Note: the PDK is modified. The flow below ran on IHP SG13G2 with a modified .lib file, in which the cells' delays, pin capacitances and power were randomly rescaled. The results are therefore not those of the original IHP SG13G2. The other PDK files (.lef, .gds, wire RC) are unchanged.

<file path="config.mk">
export PLATFORM = ihp-sg13g2
export DESIGN_NAME = comet_ii_loader_flat
export DESIGN_NICKNAME = d
export VERILOG_FILES = /design/src/rtl/comet_ii_loader_pkg.sv /design/src/rtl/comet_ii_loader_if.sv /design/src/rtl/comet_ii_loader_rx.sv /design/src/rtl/comet_ii_loader.sv /design/src/flat_wrapper.sv
export SDC_FILE = /design/constraint.sdc
export NUM_CORES = 1
export LEC_CHECK = 0
export ABC_AREA = 1
export BUFFER_PORTS_ARGS = -buffer_cell sg13g2_buf_2
export CAP_MARGIN = 20
export CORE_UTILIZATION = 40
export CTS_CLUSTER_DIAMETER = 40
export CTS_CLUSTER_SIZE = 5
export DETAILED_ROUTE_END_ITERATION = 10
export LIB_FILES = /design/modified/sg13g2_stdcell_typ_1p20V_25C.lib
export PLACE_DENSITY_LB_ADDON = 0.2
export SLEW_MARGIN = 20
export SYNTH_ARGS = -nofsm -noshare
export SYNTH_HDL_FRONTEND = slang
export SYNTH_SLANG_ARGS = --single-unit
export TNS_END_PERCENT = 50
</file>
<file path="constraint.sdc">
create_clock -name mclk -period 5.3 [get_ports mclk]
set_clock_uncertainty 0.05 [all_clocks]
set_input_delay 0.265 -clock mclk [delete_from_list [all_inputs] [get_ports mclk]]
set_output_delay 0.265 -clock mclk [all_outputs]
set_load 0.01 [all_outputs]
</file>
<file path="src/rtl/comet_ii_loader_pkg.sv">
// Shared types and constants for the COMET II boot loader.
package comet_ii_pkg;

    localparam int ADDR_W    = 16;
    localparam int DATA_W    = 16;
    localparam int HDR_BYTES = 8;

    typedef enum logic [2:0] {
        S_IDLE,
        S_HDR,
        S_DATA,
        S_CSUM,
        S_START,
        S_RUN,
        S_ERR
    } state_t;

    // States in which the byte stream is being consumed.
    function automatic logic takes_bytes(state_t s);
        return (s == S_IDLE) || (s == S_HDR) || (s == S_DATA) || (s == S_CSUM);
    endfunction

endpackage

</file>
<file path="src/rtl/comet_ii_loader_if.sv">
// Byte-stream input and memory write port of the loader.
interface comet_ii_loader_if;
    import comet_ii_pkg::*;

    logic              in_valid;
    logic [7:0]        in_data;
    logic              in_ready;
    logic              mem_we;
    logic [ADDR_W-1:0] mem_waddr;
    logic [DATA_W-1:0] mem_wdata;

    // Host / memory side.
    modport master (
        output in_valid, in_data,
        input  in_ready, mem_we, mem_waddr, mem_wdata
    );

    // Loader side.
    modport slave (
        input  in_valid, in_data,
        output in_ready, mem_we, mem_waddr, mem_wdata
    );

endinterface

</file>
<file path="src/rtl/comet_ii_loader_rx.sv">
// Byte-to-word assembler: high-byte latch, running XOR and inter-byte idle timer.
module comet_ii_loader_rx
    import comet_ii_pkg::*;
#(
    parameter logic [15:0] TIMEOUT = 16'hFFFF
) (
    input  logic              mclk,
    input  logic              rst,
    input  logic              i_clear,
    input  logic              i_accept,
    input  logic [7:0]        i_byte,
    input  logic              i_in_frame,
    input  logic              i_in_data,
    input  logic              i_in_csum,
    output logic              o_word_valid,
    output logic [DATA_W-1:0] o_word,
    output logic              o_csum_ok,
    output logic              o_timeout
);

    logic [7:0]  r_hi;
    logic        r_phase;
    logic [7:0]  r_xor;
    logic [15:0] r_idle;

    always_ff @(posedge mclk) begin
        if (rst || i_clear) begin
            r_hi    <= 8'h00;
            r_phase <= 1'b0;
            r_xor   <= 8'h00;
            r_idle  <= 16'h0000;
        end else begin
            // The checksum byte itself is not part of the running XOR.
            if (i_accept && !i_in_csum)
                r_xor <= r_xor ^ i_byte;
            if (i_accept && i_in_data) begin
                r_phase <= ~r_phase;
                if (!r_phase)
                    r_hi <= i_byte;
            end
            if (!i_in_frame || i_accept)
                r_idle <= 16'h0000;
            else if (r_idle != TIMEOUT)
                r_idle <= r_idle + 16'd1;
        end
    end

    assign o_word_valid = i_accept && i_in_data && r_phase;
    assign o_word       = {r_hi, i_byte};
    assign o_csum_ok    = (i_byte == r_xor);
    // Fires on the idle cycle that brings the count up to TIMEOUT.
    assign o_timeout    = i_in_frame && !i_accept && ((r_idle + 16'd1) == TIMEOUT);

endmodule

</file>
<file path="src/rtl/comet_ii_loader.sv">
// COMET II boot loader: parses a framed byte image into memory, then releases the core.
module comet_ii_loader
    import comet_ii_pkg::*;
#(
    parameter logic [15:0] TIMEOUT    = 16'hFFFF,
    parameter logic [15:0] DEFAULT_SP = 16'h0000
) (
    input  logic              mclk,
    input  logic              rst,
    comet_ii_loader_if.slave  bus,
    input  logic              reload,
    output logic              cpu_rst,
    output logic              cpu_init,
    output logic [ADDR_W-1:0] cpu_pr_init,
    output logic [ADDR_W-1:0] cpu_sp_init,
    output logic              busy,
    output logic              done,
    output logic              err
);

    state_t            r_state;
    logic [2:0]        r_hdr_cnt;
    logic [55:0]       r_hdr;
    logic [ADDR_W-1:0] r_addr;
    logic [15:0]       r_words;
    logic              r_mem_we;
    logic [ADDR_W-1:0] r_mem_waddr;
    logic [DATA_W-1:0] r_mem_wdata;

    logic              w_accept;
    logic              w_in_frame;
    logic [63:0]       w_hdr_next;
    logic              w_word_valid;
    logic [DATA_W-1:0] w_word;
    logic              w_csum_ok;
    logic              w_timeout;

    assign bus.in_ready  = takes_bytes(r_state) && !rst;
    assign bus.mem_we    = r_mem_we;
    assign bus.mem_waddr = r_mem_waddr;
    assign bus.mem_wdata = r_mem_wdata;

    assign w_accept   = bus.in_valid && bus.in_ready;
    assign w_in_frame = (r_state == S_HDR) || (r_state == S_DATA) || (r_state == S_CSUM);
    assign w_hdr_next = {r_hdr, bus.in_data};

    comet_ii_loader_rx #(.TIMEOUT(TIMEOUT)) u_rx (
        .mclk         (mclk),
        .rst          (rst),
        .i_clear      (reload),
        .i_accept     (w_accept),
        .i_byte       (bus.in_data),
        .i_in_frame   (w_in_frame),
        .i_in_data    (r_state == S_DATA),
        .i_in_csum    (r_state == S_CSUM),
        .o_word_valid (w_word_valid),
        .o_word       (w_word),
        .o_csum_ok    (w_csum_ok),
        .o_timeout    (w_timeout)
    );

    always_ff @(posedge mclk) begin
        if (rst) begin
            r_state     <= S_IDLE;
            r_hdr_cnt   <= 3'd0;
            r_hdr       <= '0;
            r_addr      <= '0;
            r_words     <= '0;
            r_mem_we    <= 1'b0;
            r_mem_waddr <= '0;
            r_mem_wdata <= '0;
            cpu_rst     <= 1'b1;
            cpu_init    <= 1'b0;
            cpu_pr_init <= '0;
            cpu_sp_init <= DEFAULT_SP;
            busy        <= 1'b0;
            done        <= 1'b0;
            err         <= 1'b0;
        end else if (reload) begin
            // Any byte or write landing in this cycle is dropped.
            r_state   <= S_IDLE;
            r_hdr_cnt <= 3'd0;
            r_words   <= '0;
            r_mem_we  <= 1'b0;
            cpu_rst   <= 1'b1;
            cpu_init  <= 1'b0;
            busy      <= 1'b0;
            done      <= 1'b0;
            err       <= 1'b0;
        end else begin
            r_mem_we <= 1'b0;
            cpu_init <= 1'b0;
            case (r_state)
                S_IDLE: begin
                    if (w_accept) begin
                        r_hdr     <= w_hdr_next[55:0];
                        r_hdr_cnt <= 3'd1;
                        busy      <= 1'b1;
                        r_state   <= S_HDR;
                    end
                end
                S_HDR: begin
                    if (w_timeout) begin
                        err     <= 1'b1;
                        busy    <= 1'b0;
                        r_state <= S_ERR;
                    end else if (w_accept) begin
                        r_hdr <= w_hdr_next[55:0];
                        if (r_hdr_cnt == 3'(HDR_BYTES - 1)) begin
                            r_addr  <= w_hdr_next[63:48];
                            r_words <= w_hdr_next[47:32];
                            r_state <= (w_hdr_next[47:32] != 16'h0000) ? S_DATA : S_CSUM;
                        end else begin
                            r_hdr_cnt <= r_hdr_cnt + 3'd1;
                        end
                    end
                end
                S_DATA: begin
                    if (w_timeout) begin
                        err     <= 1'b1;
                        busy    <= 1'b0;
                        r_state <= S_ERR;
                    end else if (w_word_valid) begin
                        r_mem_we    <= 1'b1;
                        r_mem_waddr <= r_addr;
                        r_mem_wdata <= w_word;
                        r_addr      <= r_addr + 16'd1;
                        r_words     <= r_words - 16'd1;
                        if (r_words == 16'd1)
                            r_state <= S_CSUM;
                    end
                end
                S_CSUM: begin
                    if (w_timeout) begin
                        err     <= 1'b1;
                        busy    <= 1'b0;
                        r_state <= S_ERR;
                    end else if (w_accept) begin
                        busy <= 1'b0;
                        if (w_csum_ok) begin
                            // Outputs go live together with the START cycle.
                            cpu_init    <= 1'b1;
                            cpu_rst     <= 1'b0;
                            done        <= 1'b1;
                            cpu_pr_init <= r_hdr[31:16];
                            cpu_sp_init <= r_hdr[15:0];
                            r_state     <= S_START;
                        end else begin
                            err     <= 1'b1;
                            r_state <= S_ERR;
                        end
                    end
                end
                S_START: r_state <= S_RUN;
                S_RUN:   r_state <= S_RUN;
                S_ERR:   r_state <= S_ERR;
                default: r_state <= S_IDLE;
            endcase
        end
    end

endmodule

</file>
<file path="src/flat_wrapper.sv">
// flat-port wrapper written by rule: the top's interface ports become plain ports
module comet_ii_loader_flat import comet_ii_pkg::*;
#(
    parameter logic [15:0] TIMEOUT    = 16'hFFFF,
    parameter logic [15:0] DEFAULT_SP = 16'h0000
)
  (mclk, rst, reload, cpu_rst, cpu_init, cpu_pr_init, cpu_sp_init, busy, done, err, bus_in_valid, bus_in_data, bus_in_ready, bus_mem_we, bus_mem_waddr, bus_mem_wdata);
  comet_ii_loader_if bus_i ();
  input  logic mclk;
  input  logic rst;
  input  logic reload;
  output logic cpu_rst;
  output logic cpu_init;
  output logic [ADDR_W-1:0] cpu_pr_init;
  output logic [ADDR_W-1:0] cpu_sp_init;
  output logic busy;
  output logic done;
  output logic err;
  input wire logic [$bits(bus_i.in_valid)-1:0] bus_in_valid;
  input wire logic [$bits(bus_i.in_data)-1:0] bus_in_data;
  output wire logic [$bits(bus_i.in_ready)-1:0] bus_in_ready;
  output wire logic [$bits(bus_i.mem_we)-1:0] bus_mem_we;
  output wire logic [$bits(bus_i.mem_waddr)-1:0] bus_mem_waddr;
  output wire logic [$bits(bus_i.mem_wdata)-1:0] bus_mem_wdata;
  assign bus_i.in_valid = bus_in_valid;
  assign bus_i.in_data = bus_in_data;
  assign bus_in_ready = bus_i.in_ready;
  assign bus_mem_we = bus_i.mem_we;
  assign bus_mem_waddr = bus_i.mem_waddr;
  assign bus_mem_wdata = bus_i.mem_wdata;
  comet_ii_loader #(.TIMEOUT(TIMEOUT), .DEFAULT_SP(DEFAULT_SP)) u_core (.mclk(mclk), .rst(rst), .bus(bus_i), .reload(reload), .cpu_rst(cpu_rst), .cpu_init(cpu_init), .cpu_pr_init(cpu_pr_init), .cpu_sp_init(cpu_sp_init), .busy(busy), .done(done), .err(err));
endmodule
</file>
<file path="ihp-sg13g2_excerpts/config.mk">
# Some lines of ihp-sg13g2/config.mk
# The design's config.mk overrides what is set with ?=.
export DONT_USE_CELLS += \
sg13g2_lgcp_1 \
sg13g2_sighold \
sg13g2_slgcp_1 \
sg13g2_dfrbp_2
export CORE_MARGIN ?= 17.5
export PLACE_DENSITY ?= 0.65
export MIN_ROUTING_LAYER    ?= Metal2
export MAX_ROUTING_LAYER    ?= Metal5
</file>
<file path="ihp-sg13g2_excerpts/tech.lef">
# Some lines of ihp-sg13g2/lef/sg13g2_tech.lef
LAYER Metal1
  TYPE ROUTING ;
  DIRECTION HORIZONTAL ;
  PITCH 0.42 ;
  WIDTH 0.16 ;
END Metal1
LAYER Metal2
  TYPE ROUTING ;
  DIRECTION VERTICAL ;
  PITCH 0.48 ;
  WIDTH 0.20 ;
END Metal2
LAYER Metal3
  TYPE ROUTING ;
  DIRECTION HORIZONTAL ;
  PITCH 0.42 ;
  WIDTH 0.20 ;
END Metal3
LAYER Metal4
  TYPE ROUTING ;
  DIRECTION VERTICAL ;
  PITCH 0.48 ;
  WIDTH 0.20 ;
END Metal4
LAYER Metal5
  TYPE ROUTING ;
  DIRECTION HORIZONTAL ;
  PITCH 0.42 ;
  WIDTH 0.20 ;
END Metal5
# Some lines of ihp-sg13g2/lef/sg13g2_stdcell.lef
SITE CoreSite
  CLASS CORE ;
  SIZE 0.48 BY 3.78 ;
END CoreSite
</file>
<file path="ihp-sg13g2_excerpts/setRC.tcl">
# Some lines of ihp-sg13g2/setRC.tcl
# Resistance in kohm and capacitance in pF, per um of wire. Final timing uses extracted values instead.
set_layer_rc -layer Metal2 -resistance 2.53519E-03 -capacitance 1.69121E-04
set_layer_rc -layer Metal3 -resistance 1.54329E-03 -capacitance 1.82832E-04
set_layer_rc -layer Metal4 -resistance 6.31424E-04 -capacitance 1.66454E-04
set_layer_rc -layer Metal5 -resistance 6.84051E-04 -capacitance 8.57431E-05
set_wire_rc -signal -resistance 2.07259E-03 -capacitance 1.73072E-04
set_wire_rc -clock -resistance 2.48603E-03 -capacitance 1.44812E-04
</file>
<file path="ihp-sg13g2_excerpts/modified/cells.lib">
/* modified .lib (not the original values) */
/* Excerpt of the modified library that the flow read. It holds, for a selection of cell families,
   the type with the most total area after synthesis of run 1. It also covers part of the worst
   setup path after synthesis of run 1. Delay tables are given for some arcs of that path, cut to
   the rows and columns near its slews and loads. The other tables are samples, cut to their first
   index points. Other cells, attributes and tables are omitted. */
/* /design/modified/sg13g2_stdcell_typ_1p20V_25C.lib (modified) */
library (sg13g2_stdcell_typ_1p20V_25C) {
  delay_model : table_lookup;
  capacitive_load_unit (1,pf);
  leakage_power_unit : "1pW";
  time_unit : "1ns";
  voltage_unit : "1V";
  input_threshold_pct_fall : 50;
  input_threshold_pct_rise : 50;
  nom_voltage : 1.2;
  output_threshold_pct_fall : 50;
  output_threshold_pct_rise : 50;
  slew_lower_threshold_pct_fall : 20;
  slew_lower_threshold_pct_rise : 20;
  slew_upper_threshold_pct_fall : 80;
  slew_upper_threshold_pct_rise : 80;
  power_lut_template (POWER_7x7ds1) {
    variable_1 : input_transition_time;
    variable_2 : total_output_net_capacitance;
  }
  lu_table_template (TIMING_DELAY_7x7ds1) {
    variable_1 : input_net_transition;
    variable_2 : total_output_net_capacitance;
  }
  power_lut_template (passive_POWER_7x1ds1) {
    variable_1 : input_transition_time;
  }
  cell (sg13g2_a21oi_1) {
    area : 9.072;
    cell_leakage_power : 74.41;
    pin (Y) {
      direction : "output";
      function : "!((A1*A2)+B1)";
      internal_power () {
        related_pin : "B1";
        rise_power (POWER_7x7ds1) {
          index_1 ("0.0186, 0.0966");
          index_2 ("0.001, 0.0234, 0.039");
          values ( \
            "0.00174178, 0.0020893, 0.00205724", \
            "0.00169561, 0.00189601, 0.00193331" \
          );
        }
      }
    }
    pin (A1) {
      direction : "input";
      capacitance : 0.00286322;
      rise_capacitance : 0.00283662;
      fall_capacitance : 0.00288982;
    }
    pin (A2) {
      direction : "input";
      capacitance : 0.00289702;
      rise_capacitance : 0.00294103;
      fall_capacitance : 0.002853;
    }
    pin (B1) {
      direction : "input";
      capacitance : 0.00273438;
      rise_capacitance : 0.00280136;
      fall_capacitance : 0.0026674;
    }
  }
  cell (sg13g2_a21oi_2) {
    area : 14.5152;
    pin (Y) {
      direction : "output";
      function : "!((A1*A2)+B1)";
      timing () {
        related_pin : "A1";
        timing_sense : negative_unate;
        timing_type : combinational;
        cell_rise (TIMING_DELAY_7x7ds1) {
          index_1 ("0.0186, 0.0966");
          index_2 ("0.001, 0.0468");
          values ( \
            "0.0610456, 0.255284", \
            "0.096236, 0.301577" \
          );
        }
      }
    }
    pin (A1) {
      direction : "input";
      capacitance : 0.00552239;
      rise_capacitance : 0.0054702;
      fall_capacitance : 0.00557456;
    }
    pin (A2) {
      direction : "input";
      capacitance : 0.00577627;
      rise_capacitance : 0.00586279;
      fall_capacitance : 0.00568974;
    }
    pin (B1) {
      direction : "input";
      capacitance : 0.0053581;
      rise_capacitance : 0.00549257;
      fall_capacitance : 0.00522363;
    }
  }
  cell (sg13g2_and3_1) {
    area : 12.7008;
    cell_leakage_power : 90.9304;
    pin (X) {
      direction : "output";
      function : "(A*B*C)";
      timing () {
        related_pin : "A";
        timing_sense : positive_unate;
        timing_type : combinational;
        cell_rise (TIMING_DELAY_7x7ds1) {
          index_1 ("0.0186, 0.0966");
          index_2 ("0.001, 0.0234, 0.039");
          values ( \
            "0.116871, 0.21516, 0.272312", \
            "0.15821, 0.257163, 0.31469" \
          );
        }
      }
    }
    pin (A) {
      direction : "input";
      capacitance : 0.00296679;
      rise_capacitance : 0.00295846;
      fall_capacitance : 0.00297511;
    }
    pin (B) {
      direction : "input";
      capacitance : 0.00294186;
      rise_capacitance : 0.00299114;
      fall_capacitance : 0.00289258;
    }
    pin (C) {
      direction : "input";
      capacitance : 0.0029513;
      rise_capacitance : 0.00301463;
      fall_capacitance : 0.00288797;
    }
  }
  cell (sg13g2_buf_1) {
    area : 7.2576;
    cell_leakage_power : 97.079;
    pin (X) {
      direction : "output";
      function : "A";
    }
    pin (A) {
      direction : "input";
      capacitance : 0.00248973;
      rise_capacitance : 0.002522;
      fall_capacitance : 0.00245746;
    }
  }
  cell (sg13g2_buf_16) {
    area : 45.36;
    pin (X) {
      direction : "output";
      function : "A";
      timing () {
        related_pin : "A";
        timing_sense : positive_unate;
        timing_type : combinational;
        cell_rise (TIMING_DELAY_7x7ds1) {
          index_1 ("0.0186, 0.0966");
          index_2 ("0.001, 0.3744");
          values ( \
            "0.077238, 0.17932", \
            "0.129182, 0.232911" \
          );
        }
      }
    }
    pin (A) {
      direction : "input";
      capacitance : 0.0187549;
      rise_capacitance : 0.0190694;
      fall_capacitance : 0.0184404;
    }
  }
  cell (sg13g2_dfrbpq_1) {
    area : 48.9888;
    cell_leakage_power : 433.939;
    pin (Q) {
      direction : "output";
      function : "IQ";
      timing () {
        related_pin : "CLK";
        timing_sense : non_unate;
        timing_type : rising_edge;
        cell_rise (TIMING_DELAY_7x7ds1) {
          index_1 ("0.0186, 0.0966");
          index_2 ("0.001, 0.0234");
          values ( \
            "0.257915, 0.365567", \
            "0.319907, 0.428508" \
          );
        }
      }
    }
    pin (CLK) {
      direction : "input";
      capacitance : 0.00276968;
      rise_capacitance : 0.00296935;
      fall_capacitance : 0.00253673;
      internal_power () {
        rise_power (passive_POWER_7x1ds1) {
          index_1 ("0.0186, 0.0966");
          values ( \
            "0.0130352, 0.0125794" \
          );
        }
      }
    }
    pin (D) {
      direction : "input";
      capacitance : 0.00141962;
      rise_capacitance : 0.00140953;
      fall_capacitance : 0.00142972;
    }
    pin (RESET_B) {
      direction : "input";
      capacitance : 0.00508666;
      rise_capacitance : 0.00509659;
      fall_capacitance : 0.00507838;
    }
    ff (IQ,IQN) {
      clear : "RESET_B'";
      clocked_on : "CLK";
      next_state : "D";
    }
  }
  cell (sg13g2_inv_1) {
    area : 5.4432;
    cell_leakage_power : 49.1425;
    pin (Y) {
      direction : "output";
      function : "!(A)";
    }
    pin (A) {
      direction : "input";
      capacitance : 0.00301082;
      rise_capacitance : 0.00306516;
      fall_capacitance : 0.0029565;
    }
  }
  cell (sg13g2_inv_8) {
    area : 18.144;
    pin (Y) {
      direction : "output";
      function : "!(A)";
      timing () {
        related_pin : "A";
        timing_sense : negative_unate;
        timing_type : combinational;
        cell_rise (TIMING_DELAY_7x7ds1) {
          index_1 ("0.0186, 0.0966, 0.174");
          index_2 ("0.001, 0.1872");
          values ( \
            "0.016495, 0.0854742", \
            "0.0303501, 0.128285", \
            "0.0369693, 0.16227" \
          );
        }
      }
    }
    pin (A) {
      direction : "input";
      capacitance : 0.0235732;
      rise_capacitance : 0.0239947;
      fall_capacitance : 0.0231518;
    }
  }
  cell (sg13g2_nand2_2) {
    area : 10.8864;
    cell_leakage_power : 75.4796;
    pin (Y) {
      direction : "output";
      function : "!(A*B)";
      timing () {
        related_pin : "A";
        timing_sense : negative_unate;
        timing_type : combinational;
        cell_fall (TIMING_DELAY_7x7ds1) {
          index_1 ("0.0186, 0.0966, 0.174, 0.3294");
          index_2 ("0.001, 0.0468");
          values ( \
            "0.0363643, 0.168318", \
            "0.0637501, 0.222549", \
            "0.0792018, 0.269654", \
            "0.0999995, 0.343766" \
          );
        }
      }
    }
    pin (A) {
      direction : "input";
      capacitance : 0.00536796;
      rise_capacitance : 0.00545685;
      fall_capacitance : 0.00527907;
    }
    pin (B) {
      direction : "input";
      capacitance : 0.0054846;
      rise_capacitance : 0.00571422;
      fall_capacitance : 0.00525499;
    }
  }
  cell (sg13g2_nor2_1) {
    area : 7.2576;
    cell_leakage_power : 73.8019;
    pin (Y) {
      direction : "output";
      function : "!(A+B)";
    }
    pin (A) {
      direction : "input";
      capacitance : 0.00367922;
      rise_capacitance : 0.00364474;
      fall_capacitance : 0.00371371;
    }
    pin (B) {
      direction : "input";
      capacitance : 0.00353206;
      rise_capacitance : 0.00362125;
      fall_capacitance : 0.00344286;
    }
  }
  cell (sg13g2_nor3_2) {
    area : 16.3296;
    pin (Y) {
      direction : "output";
      function : "!(A+B+C)";
      timing () {
        related_pin : "C";
        timing_sense : negative_unate;
        timing_type : combinational;
        cell_rise (TIMING_DELAY_7x7ds1) {
          index_1 ("0.174, 0.3294, 0.6408");
          index_2 ("0.001, 0.0468");
          values ( \
            "0.101387, 0.379272", \
            "0.125099, 0.451098", \
            "0.159367, 0.568589" \
          );
        }
      }
    }
    pin (A) {
      direction : "input";
      capacitance : 0.00696922;
      rise_capacitance : 0.00688963;
      fall_capacitance : 0.00704882;
    }
    pin (B) {
      direction : "input";
      capacitance : 0.00695968;
      rise_capacitance : 0.00695768;
      fall_capacitance : 0.00696166;
    }
    pin (C) {
      direction : "input";
      capacitance : 0.00674194;
      rise_capacitance : 0.00694921;
      fall_capacitance : 0.00653465;
    }
  }
  cell (sg13g2_o21ai_1) {
    area : 9.072;
    cell_leakage_power : 83.5824;
    pin (Y) {
      direction : "output";
      function : "!((A1+A2)*B1)";
      timing () {
        related_pin : "A1";
        timing_sense : negative_unate;
        timing_type : combinational;
        cell_rise (TIMING_DELAY_7x7ds1) {
          index_1 ("0.0186, 0.0966, 0.174");
          index_2 ("0.001, 0.0234");
          values ( \
            "0.102936, 0.344386", \
            "0.146836, 0.394289", \
            "0.175381, 0.436998" \
          );
        }
      }
      internal_power () {
        related_pin : "B1";
        rise_power (POWER_7x7ds1) {
          index_1 ("0.0186, 0.0966, 0.174");
          index_2 ("0.001, 0.0234");
          values ( \
            "0.00170888, 0.00222709", \
            "0.00155412, 0.00198893", \
            "0.00170374, 0.00184296" \
          );
        }
      }
    }
    pin (A1) {
      direction : "input";
      capacitance : 0.0034727;
      rise_capacitance : 0.00356811;
      fall_capacitance : 0.00337729;
    }
    pin (A2) {
      direction : "input";
      capacitance : 0.00344082;
      rise_capacitance : 0.00363337;
      fall_capacitance : 0.00324827;
    }
    pin (B1) {
      direction : "input";
      capacitance : 0.00330592;
      rise_capacitance : 0.00339861;
      fall_capacitance : 0.00321323;
    }
  }
  cell (sg13g2_or4_1) {
    area : 14.5152;
    cell_leakage_power : 105.493;
    pin (X) {
      direction : "output";
      function : "(A+B+C+D)";
      timing () {
        related_pin : "A";
        timing_sense : positive_unate;
        timing_type : combinational;
        cell_rise (TIMING_DELAY_7x7ds1) {
          index_1 ("0.0186, 0.0966");
          index_2 ("0.001, 0.0234");
          values ( \
            "0.0722785, 0.146794", \
            "0.118374, 0.192726" \
          );
        }
      }
    }
    pin (A) {
      direction : "input";
      capacitance : 0.0031313;
      rise_capacitance : 0.00314723;
      fall_capacitance : 0.00311536;
    }
    pin (B) {
      direction : "input";
      capacitance : 0.00302155;
      rise_capacitance : 0.00306402;
      fall_capacitance : 0.00297909;
    }
    pin (C) {
      direction : "input";
      capacitance : 0.00298191;
      rise_capacitance : 0.0030436;
      fall_capacitance : 0.00292024;
    }
    pin (D) {
      direction : "input";
      capacitance : 0.00288257;
      rise_capacitance : 0.00300875;
      fall_capacitance : 0.00275639;
    }
  }
  cell (sg13g2_tiehi) {
    area : 7.2576;
    cell_leakage_power : 34.8397;
    pin (L_HI) {
      direction : "output";
      function : "1";
    }
  }
  cell (sg13g2_xnor2_1) {
    area : 14.5152;
    cell_leakage_power : 105.174;
    pin (Y) {
      direction : "output";
      function : "!(A^B)";
      timing () {
        related_pin : "B";
        timing_sense : non_unate;
        timing_type : combinational;
        cell_fall (TIMING_DELAY_7x7ds1) {
          index_1 ("0.0966, 0.174");
          index_2 ("0.001, 0.0234");
          values ( \
            "0.0695565, 0.178774", \
            "0.0858226, 0.210822" \
          );
        }
      }
    }
    pin (A) {
      direction : "input";
      capacitance : 0.0059591;
      rise_capacitance : 0.00599428;
      fall_capacitance : 0.00592392;
    }
    pin (B) {
      direction : "input";
      capacitance : 0.00539361;
      rise_capacitance : 0.00541619;
      fall_capacitance : 0.00537103;
    }
  }
}
</file>
(results with the modified .lib)
# --- After elaboration in Yosys (flattened, before gate mapping) ---
# Cells that the tools add are included.
op_classes:
  mux: 43
  reduce_logical: 41
  bitwise_logic: 7
  n_eq_ne: 25
  n_addsub: 4
op_table:
  columns: ["operator", "n"]
  rows:
  - ["$mux W16", 10]
  - ["$mux W56", 2]
  - ["$pmux W56 S2", 1]
  - ["$pmux W16 S2", 2]
  - ["$mux W3", 12]
  - ["$add A16 B1 Y16 const B", 2]
  - ["$pmux W3 S6", 1]
  - ["$eq A16 B1 Y1 const B", 1]
  - ["$eq A16 B16 Y1 const B", 1]
  - ["$ne A16 B16 Y1 const B", 1]
  - ["$reduce_and A4 Y1", 4]
  - ["$reduce_bool A16 Y1", 1]
  - ["$sub A16 B1 Y16 const B", 1]
  - ["$eq A3 B3 Y1 const B", 4]
  - ["$ne A2 B2 Y1 const B", 6]
  - ["$reduce_and A6 Y1", 2]
  - ["$mux W1", 11]
  - ["$reduce_and A5 Y1", 2]
  - ["$eq A8 B8 Y1", 1]
  - ["$reduce_or A2 Y1", 4]
  - ["$xor A8 B8 Y8", 1]
  - ["$logic_and A1 B1 Y1", 7]
  - ["$logic_or A1 B1 Y1", 7]
  - ["$reduce_and A7 Y1", 1]
  - ["20 further kinds", 35]
word_totals:
  wordCells: 139
  register_bits: 197
  input_bits: 12
  output_inout_bits: 71

# --- Longest topological paths before layout ---
# Gate-level depths: netlist of run 1.
logic_depth:
  ltp_word: 11
  depth_mapped: 15

# --- Cells and area by module ---
# A second synthesis of run 1 with hierarchy kept.
hier_totals:
  hier_cells: 1019
  hier_area_um2: 16583.5
modules_own_cells:
  columns: ["module", "area_per_inst_um2", "cells_per_inst", "n_inst"]
  rows:
  - ["comet_ii_loader", 13664.1, 845, 1]
  - ["comet_ii_loader_rx", 2919.4, 174, 1]

# --- Worst setup path before layout of run 1 ---
# No wires, ideal clock.
synth_path:
  path_type: "reg2reg"
  startpoint: "reg u_core.u_rx.r_idle[0]"
  endpoint: "reg u_core.cpu_pr_init[12]"
  required_time_ns: 5.019
  t_arrival_ns: 2.323
  n_path_buf: 2
  synth_period_minus_slack_ns: 2.604
  stages_incl_launch_ff: 15
  slack_ns: 2.696
  path_cell_list: "dfrbpq_1 nand2_2 nor2_2 nand4_1 nor3_2 nand4_1 nor3_2 xnor2_1 nand2_2 nand3_1 buf_8 inv_8 buf_16 nand2_2 a21oi_2"
synth_via:
  elab_chain_len: 5
synth_rtl:
  columns: ["item", "line", "source"]
  rows:
  - ["start, declared", "comet_ii_loader_rx.sv:24", "logic [15:0] r_idle;"]
  - ["start signal, assigned", "comet_ii_loader_rx.sv:44", "r_idle <= r_idle + 16'd1;"]
  - ["$add A16 B1 Y16", "comet_ii_loader_rx.sv:52", "assign o_timeout = i_in_frame && !i_accept && ((r_idle + 16'd1) == TIMEOUT);"]
  - ["$eq A16 B16 Y1", "comet_ii_loader_rx.sv:52", null]
  - ["$logic_and A1 B1 Y1", "comet_ii_loader_rx.sv:52", null]
  - ["$not A1 Y1 (no source line)", null, null]
  - ["$reduce_and A5 Y1 (no source line)", null, null]
  - ["end signal, assigned", "comet_ii_loader.sv:145", "cpu_pr_init <= r_hdr[31:16];"]
  - ["end, declared", "comet_ii_loader.sv:14", "output logic [ADDR_W-1:0] cpu_pr_init,"]
# No other way between the ends.
# A chain may end at the register's enable or synchronous reset.

# --- Final worst setup path of run 1 ---
layout_path:
  startpoint: "reg u_core.u_rx.r_idle[0]"
  endpoint: "reg u_core.cpu_pr_init[14]"
# Same word-level chain as after synthesis.

# --- Use of the excerpt's cells after synthesis of run 1 ---
synth_cells_by_type:
  columns: ["lib_cell", "n", "area_um2"]
  rows:
  - ["dfrbpq_1", 197, 9650.8]
  - ["a21oi_1", 162, 1469.7]
  - ["o21ai_1", 140, 1270.1]
  - ["inv_1", 144, 783.8]
  - ["nand2_2", 67, 729.4]
  - ["nor2_1", 63, 457.2]
  - ["a21oi_2", 30, 435.5]
  - ["buf_1", 48, 348.4]
  - ["buf_16", 6, 272.2]
  - ["xnor2_1", 18, 261.3]
  - ["nor3_2", 2, 32.7]
  - ["or4_1", 2, 29.0]
  - ["inv_8", 1, 18.1]
  - ["and3_1", 1, 12.7]
  - ["tiehi", 1, 7.3]
  - ["other types (18)", 170, 1603.8]
  - ["all cells", 1052, 17381.8]

# --- Worst setup path after synthesis of run 1, arc by arc ---
# No wires, ideal clock.
synth_launch:
  path_type: "reg2reg"
  launch_clk_at_ns: 0.0000
synth_arcs:
  columns: ["lib_cell", "pins", "edge_in_out", "input_slew_ns", "fanout", "load_cap_pF", "arc_delay_ns"]
  rows:
  - ["dfrbpq_1", "CLK->Q", "rise->rise", 0.0000, 4, 0.0150, 0.3101]
  - ["nand2_2", "A->Y", "rise->fall", 0.1168, 2, 0.0108, 0.1035]
  - ["nor2_2", "A->Y", "fall->rise", 0.0790, 4, 0.0138, 0.1197]
  - ["nand4_1", "A->Y", "rise->fall", 0.0975, 3, 0.0154, 0.2658]
  - ["nor3_2", "C->Y", "fall->rise", 0.2690, 3, 0.0110, 0.1831]
  - ["nand4_1", "A->Y", "rise->fall", 0.1674, 3, 0.0154, 0.2988]
  - ["nor3_2", "C->Y", "fall->rise", 0.2804, 2, 0.0082, 0.1667]
  - ["xnor2_1", "B->Y", "rise->fall", 0.1500, 2, 0.0082, 0.1196]
  - ["nand2_2", "A->Y", "fall->rise", 0.0744, 7, 0.0226, 0.0957]
  - ["nand3_1", "A->Y", "rise->fall", 0.0850, 1, 0.0093, 0.1565]
  - ["buf_8", "A->X", "fall->fall", 0.1412, 6, 0.0839, 0.1998]
  - ["inv_8", "A->Y", "fall->rise", 0.0691, 6, 0.0656, 0.0559]
  - ["buf_16", "A->X", "rise->rise", 0.0490, 10, 0.0546, 0.1122]
  - ["nand2_2", "A->Y", "rise->fall", 0.0397, 1, 0.0056, 0.0577]
  - ["a21oi_2", "A1->Y", "fall->rise", 0.0531, 1, 0.0014, 0.0784]
synth_path_end:
  t_arrival_ns: 2.3234
  required_time_ns: 5.0194
  slack_ns: 2.6960

(results with the modified .lib)
==> flow_summary.json, run 1 <==
{
  "status": "finished with violations",
  "violations": "fanout limit",
  "clk_latency_ns": 0.57,
  "max_slew_margin_pct": 76.0,
  "drive_gt1_share_pct": 16.9,
  "clk_path_buf_depth": 3,
  "critPathLaunchType": "flop",
  "power_density_mw_per_mm2": 191,
  "syn_area_per_cell_sq_um": 16.5,
  "r2r-start": "u_core.u_rx.r_idle[0]",
  "min_period_ns": 3.87,
  "ys_seq_area_share_pct": 55.5,
  "rr_endpoint": "u_core.cpu_pr_init[14]",
  "path_max_fanout": 8,
  "maxCapViolCount": 0,
  "antenna_found_initial": 0,
  "finalSetupViolCount": 0,
  "grt_max_degree": 17,
  "clkTransAtPathRegs_ns": 0.04,
  "vias": 7471,
  "min_path_type": "input pin to flop",
  "critPathKind": "flop to flop",
  "diodes": 0,
  "cts_sinks": 197,
  "regArea_sq_mm": 0.00965,
  "drt-vias-per-instance": 5.29,
  "ant_nets": 0,
  "route.detailed.drc": 0,
  "core_sq_mm": 0.0424,
  "tightest_slew_ns": 0.602,
  "mostFrequentLayoutCells": "197 x dfrbpq_1, 197 x tiehi, 162 x a21oi_1",
  "cp-startpoint": "u_core.u_rx.r_idle[0]",
  "wl_um": 30900,
  "rsz0062_at_grt": "no",
  "initial_core_util_pct": 41.0,
  "crit_required_ns": 5.59,
  "vdd_ir_drop_max_mv": 4.64,
  "syn_inst": 1052,
  "track_usage_pct": 7.11,
  "maxSlewViolCount": 0,
  "dp_hpwl_um": 24200,
  "fmax_ghz": 0.258,
  "drt_pass1_iterations": 4,
  "grt_pass1_vias": 7966,
  "die_w_um": 243,
  "setup_tns_ns": 0,
  "ys.flop_type": "dfrbpq_1",
  "grt_pass1_wl_um": 50100,
  "cts_resized": 0,
  "r2r_cells": 15,
  "nFillCells": 2533,
  "multi_input_area_sq_mm": 0.00618,
  "instances_no_fill": 1411,
  "yosysWarnings": 1,
  "die_h_um": 243,
  "clock-root-buffer": "buf_8",
  "crit_path_end_kind": "flop",
  "timing.final.crit_share_pct": 73.0,
  "syn_to_final_growth_pct": 21.3,
  "synth_seq_cells": 197,
  "nets": 1420,
  "dieArea_sq_mm": 0.0593,
  "arrival_ns": 4.16,
  "p_leak_nw": 900,
  "io_pins": 83,
  "gp_congestion": 0.491,
  "post_drt_wl_per_cell_um": 21.9,
  "netlist_area_sq_mm": 0.0174,
  "final-hold-violation-count": 0,
  "rrSetupSlack_ns": 1.43,
  "cts_buffers": 49,
  "row_count": 54,
  "tap_cells": 0,
  "endpoint": "u_core.cpu_pr_init[14]",
  "tritoncts": "built",
  "grt_overflow": 0,
  "dp_cells": 1349,
  "cts_htree_levels": 5,
  "holdCritStartpoint": "reload",
  "drv_fanout": 1,
  "synth_cell_types": 33,
  "postCtsSetupRepairBufs": 0,
  "port_buffers": 82,
  "drt_iter0_markers": 373
}
## worst min-delay path by stage
| stage | cells past startpoint | slack (ns) | end |
|---|---|---|---|
| 2_1_floorplan | 2 | 0.36 | u_core.bus.mem_wdata[2] |
| 3_3_place_gp | 2 | 0.40 | u_core.r_hdr[48] |
| 3_5_place_dp | 2 | 0.40 | u_core.r_hdr[48] |
| 4_1_cts | 4 | 0.10 | u_core.busy |
| 5_1_grt | 4 | 0.16 | u_core.busy |
| 6_report | 4 | 0.14 | u_core.busy |
## critical path: stages (launching register included)
cell	delay, ns
dfrbpq_1	0.36
nand2_2	0.12
nor2_2	0.14
nand4_1	0.31
nor3_2	0.21
nand4_1	0.36
nor3_2	0.19
xnor2_1	0.13
nand2_2	0.13
nand3_1	0.51
inv_8	0.10
buf_1	0.25
buf_1	0.22
buf_1	0.32
nand2_2	0.13
a21oi_2	0.11
## through the flow
stage / setup WS, ns / hold slack (ns) / util [%] / instance area (sq um) / power [mW]
floorplan: 2.70 / 0.365 / - / 18800 / 2.60
global route: 1.01 / 0.159 / 49.7 / 21100 / 4.15
global placement: 1.58 / 0.396 / 45.8 / 19400 / 2.65
detailed placement: 1.40 / 0.401 / 45.8 / 19400 / 2.65
finish: 1.43 / 0.137 / 49.7 / 21100 / 4.04
CTS: 1.39 / 0.105 / 49.7 / 21100 / 4.06
## registers in the layout, summed over array words and instances, names as in the netlist, 16 cells and up
signal                flops
u_core.bus.mem_waddr     16
u_core.bus.mem_wdata     16
u_core.cpu_pr_init       16
u_core.cpu_sp_init       16
u_core.r_addr            16
u_core.r_hdr             56
u_core.r_words           16
u_core.u_rx.r_idle       16
## cell type report
class	instances	area share, %
inverter	146	3.84
tie	197	6.78
timing repair buffer	172	6.97
multi-input combinational	645	29.3
sequential	197	45.8
clock buffer	54	7.35
## power by group
group	switching, mW	internal [mW]	total (mW)
registers	0.0228	2.43	2.45
logic	0.124	0.0530	0.177
clock network	0.465	0.939	1.41
total	0.613	3.42	4.04
## repair_timing
item,CTS,global route
hold endpoints to repair,14,0
hold buffers,8,0
setup endpoints to repair,0,0
## Yosys cell counts (2+ instances only)
library cell / count / area [sq um]
dfrbpq_1: 197 / 9650
a21oi_1: 162 / 1470
inv_1: 144 / 784
o21ai_1: 140 / 1270
nand2_2: 67 / 729
nor2_1: 63 / 457
nand2_1: 58 / 421
buf_1: 48 / 348
a21oi_2: 30 / 435
nor3_1: 21 / 191
xnor2_1: 18 / 261
nand2b_1: 17 / 154
nand3_1: 15 / 136
xor2_1: 9 / 131
nor2b_1: 8 / 72.6
nand4_1: 7 / 76.2
a221oi_1: 6 / 87.1
buf_16: 6 / 272
nor4_1: 6 / 65.3
a21o_1: 5 / 63.5
buf_2: 5 / 45.4
a22oi_1: 4 / 43.4
buf_4: 3 / 43.5
nor2_2: 2 / 21.8
nor3_2: 2 / 32.7
or4_1: 2 / 29.0
## kinds of logic after synthesis
group / share of synthesized area (%)
compound gates: 19.4
xor+xnor: 2.25
buf+inv: 8.87
flops: 55.5
other cells: 0.0418
simple gates: 13.9
## routing by layer
layer,GRT usage [%],vias up,wire (um)
Metal4,0,0,495
Metal2,17.2,3269,16300
Metal3,11.7,69,14100
Metal1,-,4133,-
Metal5,0,-,0
Note: power is estimated with default switching activity, not from simulation.
==> inputs of run 2 (changes only) <==
==> constraint.sdc (replaced) <==
create_clock -name mclk -period 4.05 [get_ports mclk]
set_clock_uncertainty 0.05 [all_clocks]
set_input_delay 0.2025 -clock mclk [delete_from_list [all_inputs] [get_ports mclk]]
set_output_delay 0.2025 -clock mclk [all_outputs]
set_load 0.01 [all_outputs]
(results with the modified .lib)
==> flow_summary.json, run 2 (same netlist as run 1, synthesis figures left out) <==
{
  "status": "finished with violations",
  "violations": "fanout limit",
  "drt_iter0_markers": 282,
  "dieArea_sq_mm": 0.0593,
  "cts_htree_levels": 5,
  "core_sq_mm": 0.0424,
  "path_max_fanout": 8,
  "timing.final.crit_share_pct": 89.5,
  "drt_pass1_iterations": 4,
  "rsz0062_at_grt": "no",
  "maxSlewViolCount": 0,
  "critPathLaunchType": "flop",
  "antenna_found_initial": 0,
  "top_register": "u_core.r_hdr",
  "clk_latency_ns": 0.57,
  "tritoncts": "built",
  "largest_reg_flops": 56,
  "min_period_ns": 3.62,
  "power_density_mw_per_mm2": 250,
  "diodes": 0,
  "grt_max_degree": 17,
  "fmax_ghz": 0.276,
  "crit_path_end_kind": "flop",
  "route.detailed.drc": 0,
  "track_usage_pct": 7.30,
  "gp_congestion": 0.491,
  "clock-root-buffer": "buf_8",
  "drive_gt1_share_pct": 17.2,
  "mostFrequentLayoutCells": "197 x dfrbpq_1, 197 x tiehi, 162 x a21oi_1",
  "crit_required_ns": 4.34,
  "finalSetupViolCount": 0,
  "grt_overflow": 0,
  "dp_hpwl_um": 24300,
  "io_pins": 83,
  "wl_um": 31400,
  "die_w_um": 243,
  "final-hold-violation-count": 0,
  "tap_cells": 0,
  "vdd_ir_drop_max_mv": 11.1,
  "clkTransAtPathRegs_ns": 0.04,
  "die_h_um": 243,
  "p_leak_nw": 903,
  "maxCapViolCount": 0,
  "tightest_slew_ns": 0.898,
  "finalCoreUtilization_pct": 49.9,
  "ant_nets": 0,
  "nets": 1428,
  "post_drt_wl_per_cell_um": 22.1,
  "cts_buffers": 49,
  "clk_path_buf_depth": 3,
  "cts_sinks": 197,
  "max_slew_margin_pct": 64.2,
  "drv_fanout": 1,
  "initial_core_util_pct": 41.0,
  "syn_to_final_growth_pct": 21.7,
  "arrival_ns": 3.91,
  "min_path_type": "input pin to flop",
  "grt_pass1_wl_um": 50700,
  "setup_tns_ns": 0,
  "vias": 7511,
  "port_buffers": 82,
  "row_count": 54,
  "grt_pass1_vias": 7922,
  "critPathKind": "flop to flop",
  "drt-vias-per-instance": 5.29
}
==> run 2: power by group <==
| group | internal (mW) | switching (mW) |
|---|---|---|
| clock network | 1.23 | 0.606 |
| registers | 3.18 | 0.0306 |
| logic | 0.0709 | 0.164 |
==> run 2: through the flow <==
stage                     power, mW  instances  instance area [sq um]  hold WS [ns]  setup WS [ns]
after floorplan                3.41       1248                  18800         0.302           1.45
after global placement         3.47       1357                  19500         0.395          0.478
after detailed placement       3.48       1357                  19500         0.399          0.339
after CTS                      5.32       1419                  21200        0.0289          0.307
after global routing           5.44       1419                  21200        0.0299         0.0444
final                          5.28       1419                  21200        0.0618          0.427
==> run 2: routing by layer <==
metal / wire (um) / track usage (%) / vias to the layer above
Metal5: 0 / 0 / -
Metal2: 16500 / 17.5 / 3285
Metal4: 505 / 0 / 0
Metal3: 14400 / 12.1 / 73
Metal1: - / - / 4153
==> run 2: area by class of cell <==
class                   instances  area [sq um]
multi-input cells             645          6180
flip-flops and latches        197          9650
fillers                      2505         21300
tie cells                     197          1430
repair buffers                180          1540
inverters                     146           809
clock buffers                  54          1550
==> run 2: path summary, 6_finish.rpt <==
kind / to / slack (ns) / startpoint / cells past startpoint
max: u_core.cpu_pr_init[4] / 0.43 / u_core.u_rx.r_idle[0] / 14
max reg2reg: u_core.cpu_pr_init[4] / 0.43 / u_core.u_rx.r_idle[0] / 14
min reg2reg: u_core.r_hdr[48] / 0.41 / u_core.r_hdr[48] / 2
min: u_core.busy / 0.06 / reload / 4
==> run 2: what timing repair did <==
item / in CTS / in global routing
endpoints found under the hold margin: 22 / 0
endpoints found under the setup margin: 0 / 8
hold buffers: 8 / 0
gates resized for setup: 0 / 1
setup buffers: 0 / 0
==> run 2: worst max-delay path, stage by stage, from the launching register on <==
cell and delay, ns:
dfrbpq_1 0.37, nand2_2 0.12, nor2_2 0.13, nand4_1 0.32
nor3_2 0.22, nand4_1 0.35, nor3_2 0.19, xnor2_1 0.16
nand2_2 0.19, nand3_1 0.11, buf_2 0.30, buf_1 0.35
buf_1 0.31, nand2_2 0.11, a21oi_2 0.11
==> inputs of run 3 (changes only) <==
--- a/config.mk
+++ b/config.mk
@@ -14,6 +14,7 @@
 export DETAILED_ROUTE_END_ITERATION = 10
 export LIB_FILES = /design/modified/sg13g2_stdcell_typ_1p20V_25C.lib
 export PLACE_DENSITY_LB_ADDON = 0.2
+export SETUP_SLACK_MARGIN = 0.02
 export SLEW_MARGIN = 20
 export SYNTH_ARGS = -nofsm -noshare
 export SYNTH_HDL_FRONTEND = slang
==> constraint.sdc (replaced) <==
create_clock -name mclk -period 4.4 [get_ports mclk]
set_clock_uncertainty 0.05 [all_clocks]
set_input_delay 0.22 -clock mclk [delete_from_list [all_inputs] [get_ports mclk]]
set_output_delay 0.22 -clock mclk [all_outputs]
set_load 0.01 [all_outputs]
(results with the modified .lib)
==> flow_summary.json, run 3 (same netlist as run 1, synthesis figures left out) <==
{
  "rsz0062_at_grt": "no",
  "tightest_slew_ns": 0.591,
  "tritoncts": "built",
  "ant_nets": 0,
  "wl_metal2_um": 16600,
  "p_leak_nw": 899,
  "tap_cells": 0,
  "wl_um": 31100,
  "timing.final.crit_share_pct": 82.2,
  "drt_pass1_iterations": 4,
  "arrival_ns": 3.90,
  "finalWorstSetupSlack_ns": 0.782,
  "track_usage_pct": 7.09,
  "drt_iter0_markers": 313,
  "clk_latency_ns": 0.57,
  "whs_ns": 0.0628,
  "rrSetupSlack_ns": 0.78,
  "cts_buffers": 49,
  "cts_htree_levels": 5,
  "cp_top_family": "simple AND/OR/NAND/NOR gates",
  "finalSetupViolCount": 0,
  "wl_metal3_um": 14300,
  "clk_path_buf_depth": 3,
  "port_buffers": 82,
  "min_path_type": "input pin to flop",
  "nFillCells": 2528,
  "violations": "fanout limit",
  "drive_gt1_share_pct": 16.9,
  "max_slew_margin_pct": 76.4,
  "core_sq_mm": 0.0424,
  "maxCapViolCount": 0,
  "route.detailed.drc": 0,
  "row_count": 54,
  "slowest_delay_ns": 0.53,
  "maxSlewViolCount": 0,
  "clkTransAtPathRegs_ns": 0.04,
  "die_h_um": 243,
  "path_max_fanout": 8,
  "path_buf_inv": 2,
  "postCtsSetupRepairBufs": 0,
  "status": "finished with violations",
  "vdd_ir_drop_max_mv": 6.24,
  "critPathKind": "flop to flop",
  "crit_chain": "nand2_2 -> nor2_2 -> nand4_1 -> nor3_2 -> nand4_1 -> nor3_2 -> xnor2_1 -> nand2_2 -> nand3_1 -> buf_1 -> buf_1 -> nand2_2 -> a21oi_2",
  "cp-startpoint": "u_core.u_rx.r_idle[0]",
  "dp_hpwl_um": 24100,
  "instances_no_fill": 1419,
  "clock-root-buffer": "buf_8",
  "drv_fanout": 1,
  "critPathLaunchType": "flop",
  "post_drt_wl_per_cell_um": 21.9,
  "nets": 1428,
  "grt_max_degree": 17,
  "largest_reg_flops": 56,
  "crit_path_end_kind": "flop",
  "initial_core_util_pct": 41.0,
  "endpoint": "u_core.cpu_pr_init[11]",
  "cpMostUsedCell": "nand2_2",
  "mostFrequentLayoutCells": "197 x dfrbpq_1, 197 x tiehi, 162 x a21oi_1",
  "die_w_um": 243,
  "grt_overflow": 0,
  "final-hold-violation-count": 0,
  "min_period_ns": 3.62,
  "cp.depth": 13,
  "diodes": 0,
  "cts_sinks": 197,
  "fmax_ghz": 0.276,
  "top_register": "u_core.r_hdr",
  "crit_required_ns": 4.68,
  "io_pins": 83,
  "grt_pass1_wl_um": 49400,
  "gp_congestion": 0.490,
  "r2r-start": "u_core.u_rx.r_idle[0]",
  "syn_to_final_growth_pct": 21.7,
  "r2r_cells": 13,
  "antenna_found_initial": 0,
  "crit_slowest_cell": "nand3_1",
  "wl_metal4_um": 181,
  "dp_cells": 1357,
  "grt_pass1_vias": 7814,
  "setup_tns_ns": 0,
  "place_ws_ns": 0.767,
  "rr_endpoint": "u_core.cpu_pr_init[11]",
  "vias": 7419,
  "dieArea_sq_mm": 0.0593,
  "power_density_mw_per_mm2": 230,
  "drt-vias-per-instance": 5.23
}
==> run 3: changes by cell type in the layout (fill, tap and decap cells not counted) <==
| cell | delta |
|---|---|
| buf_1 | +4 |
| buf_2 | -4 |
==> run 3: worst min-delay path by stage <==
stage / startpoint / endpoint / slack (ns) / cells past startpoint
after floorplan: bus_in_data[2] / u_core.bus.mem_wdata[2] / 0.32 / 2
after global placement: u_core.r_hdr[48] / u_core.r_hdr[48] / 0.40 / 2
after detailed placement: u_core.r_hdr[51] / u_core.r_hdr[51] / 0.40 / 2
after CTS: rst / u_core.busy / 0.03 / 4
after global routing: rst / u_core.busy / 0.06 / 4
final: rst / u_core.busy / 0.06 / 4
==> run 3: layer usage <==
metal	part of all wire, %	global-route usage, %	vias up
Metal4	0.58	0	2
Metal5	0.0064	0	-
Metal1	-	-	4155
Metal3	46	12.0	40
Metal2	53	16.8	3222
==> run 3: power by group <==
| part | switching [mW] | total, mW | internal [mW] |
|---|---|---|---|
| clock network | 0.560 | 1.69 | 1.13 |
| logic | 0.150 | 0.216 | 0.0649 |
| registers | 0.0281 | 2.95 | 2.93 |
==> run 3: through the flow <==
stage          total power, mW  utilization [%]  instance area (sq um)
3_5_place_dp              3.20             45.9                  19500
3_3_place_gp              3.20             45.9                  19500
6_report                  4.86             49.9                  21200
5_1_grt                   5.01             49.9                  21200
4_1_cts                   4.89             49.9                  21200
2_1_floorplan             3.14                -                  18800
==> run 3: final cells by class <==
class	instances	area [sq um]	share of cell area, %
tie	197	1430	6.76
sequential	197	9650	45.6
multi-input combinational	645	6180	29.2
timing repair buffer	180	1530	7.23
inverter	146	809	3.83
clock buffer	54	1550	7.33
==> run 3: timing repair <==
| item | CTS | global route |
|---|---|---|
| hold buffers | 8 | 0 |
| endpoints found under the hold margin | 15 | 0 |
| resized for setup | 0 | 0 |
| endpoints found under the setup margin | 0 | 0 |
==> run 3: worst register-to-register path, delay by kind of cell, from the launching register on <==
kind                   cells  stage delay [ns]
AO/OA/AOI/OAI              1             0.10
buffers and inverters      2             0.72
AND/OR/NAND/NOR            9             2.03
XOR/XNOR                   1             0.13
flip-flops                 1             0.35
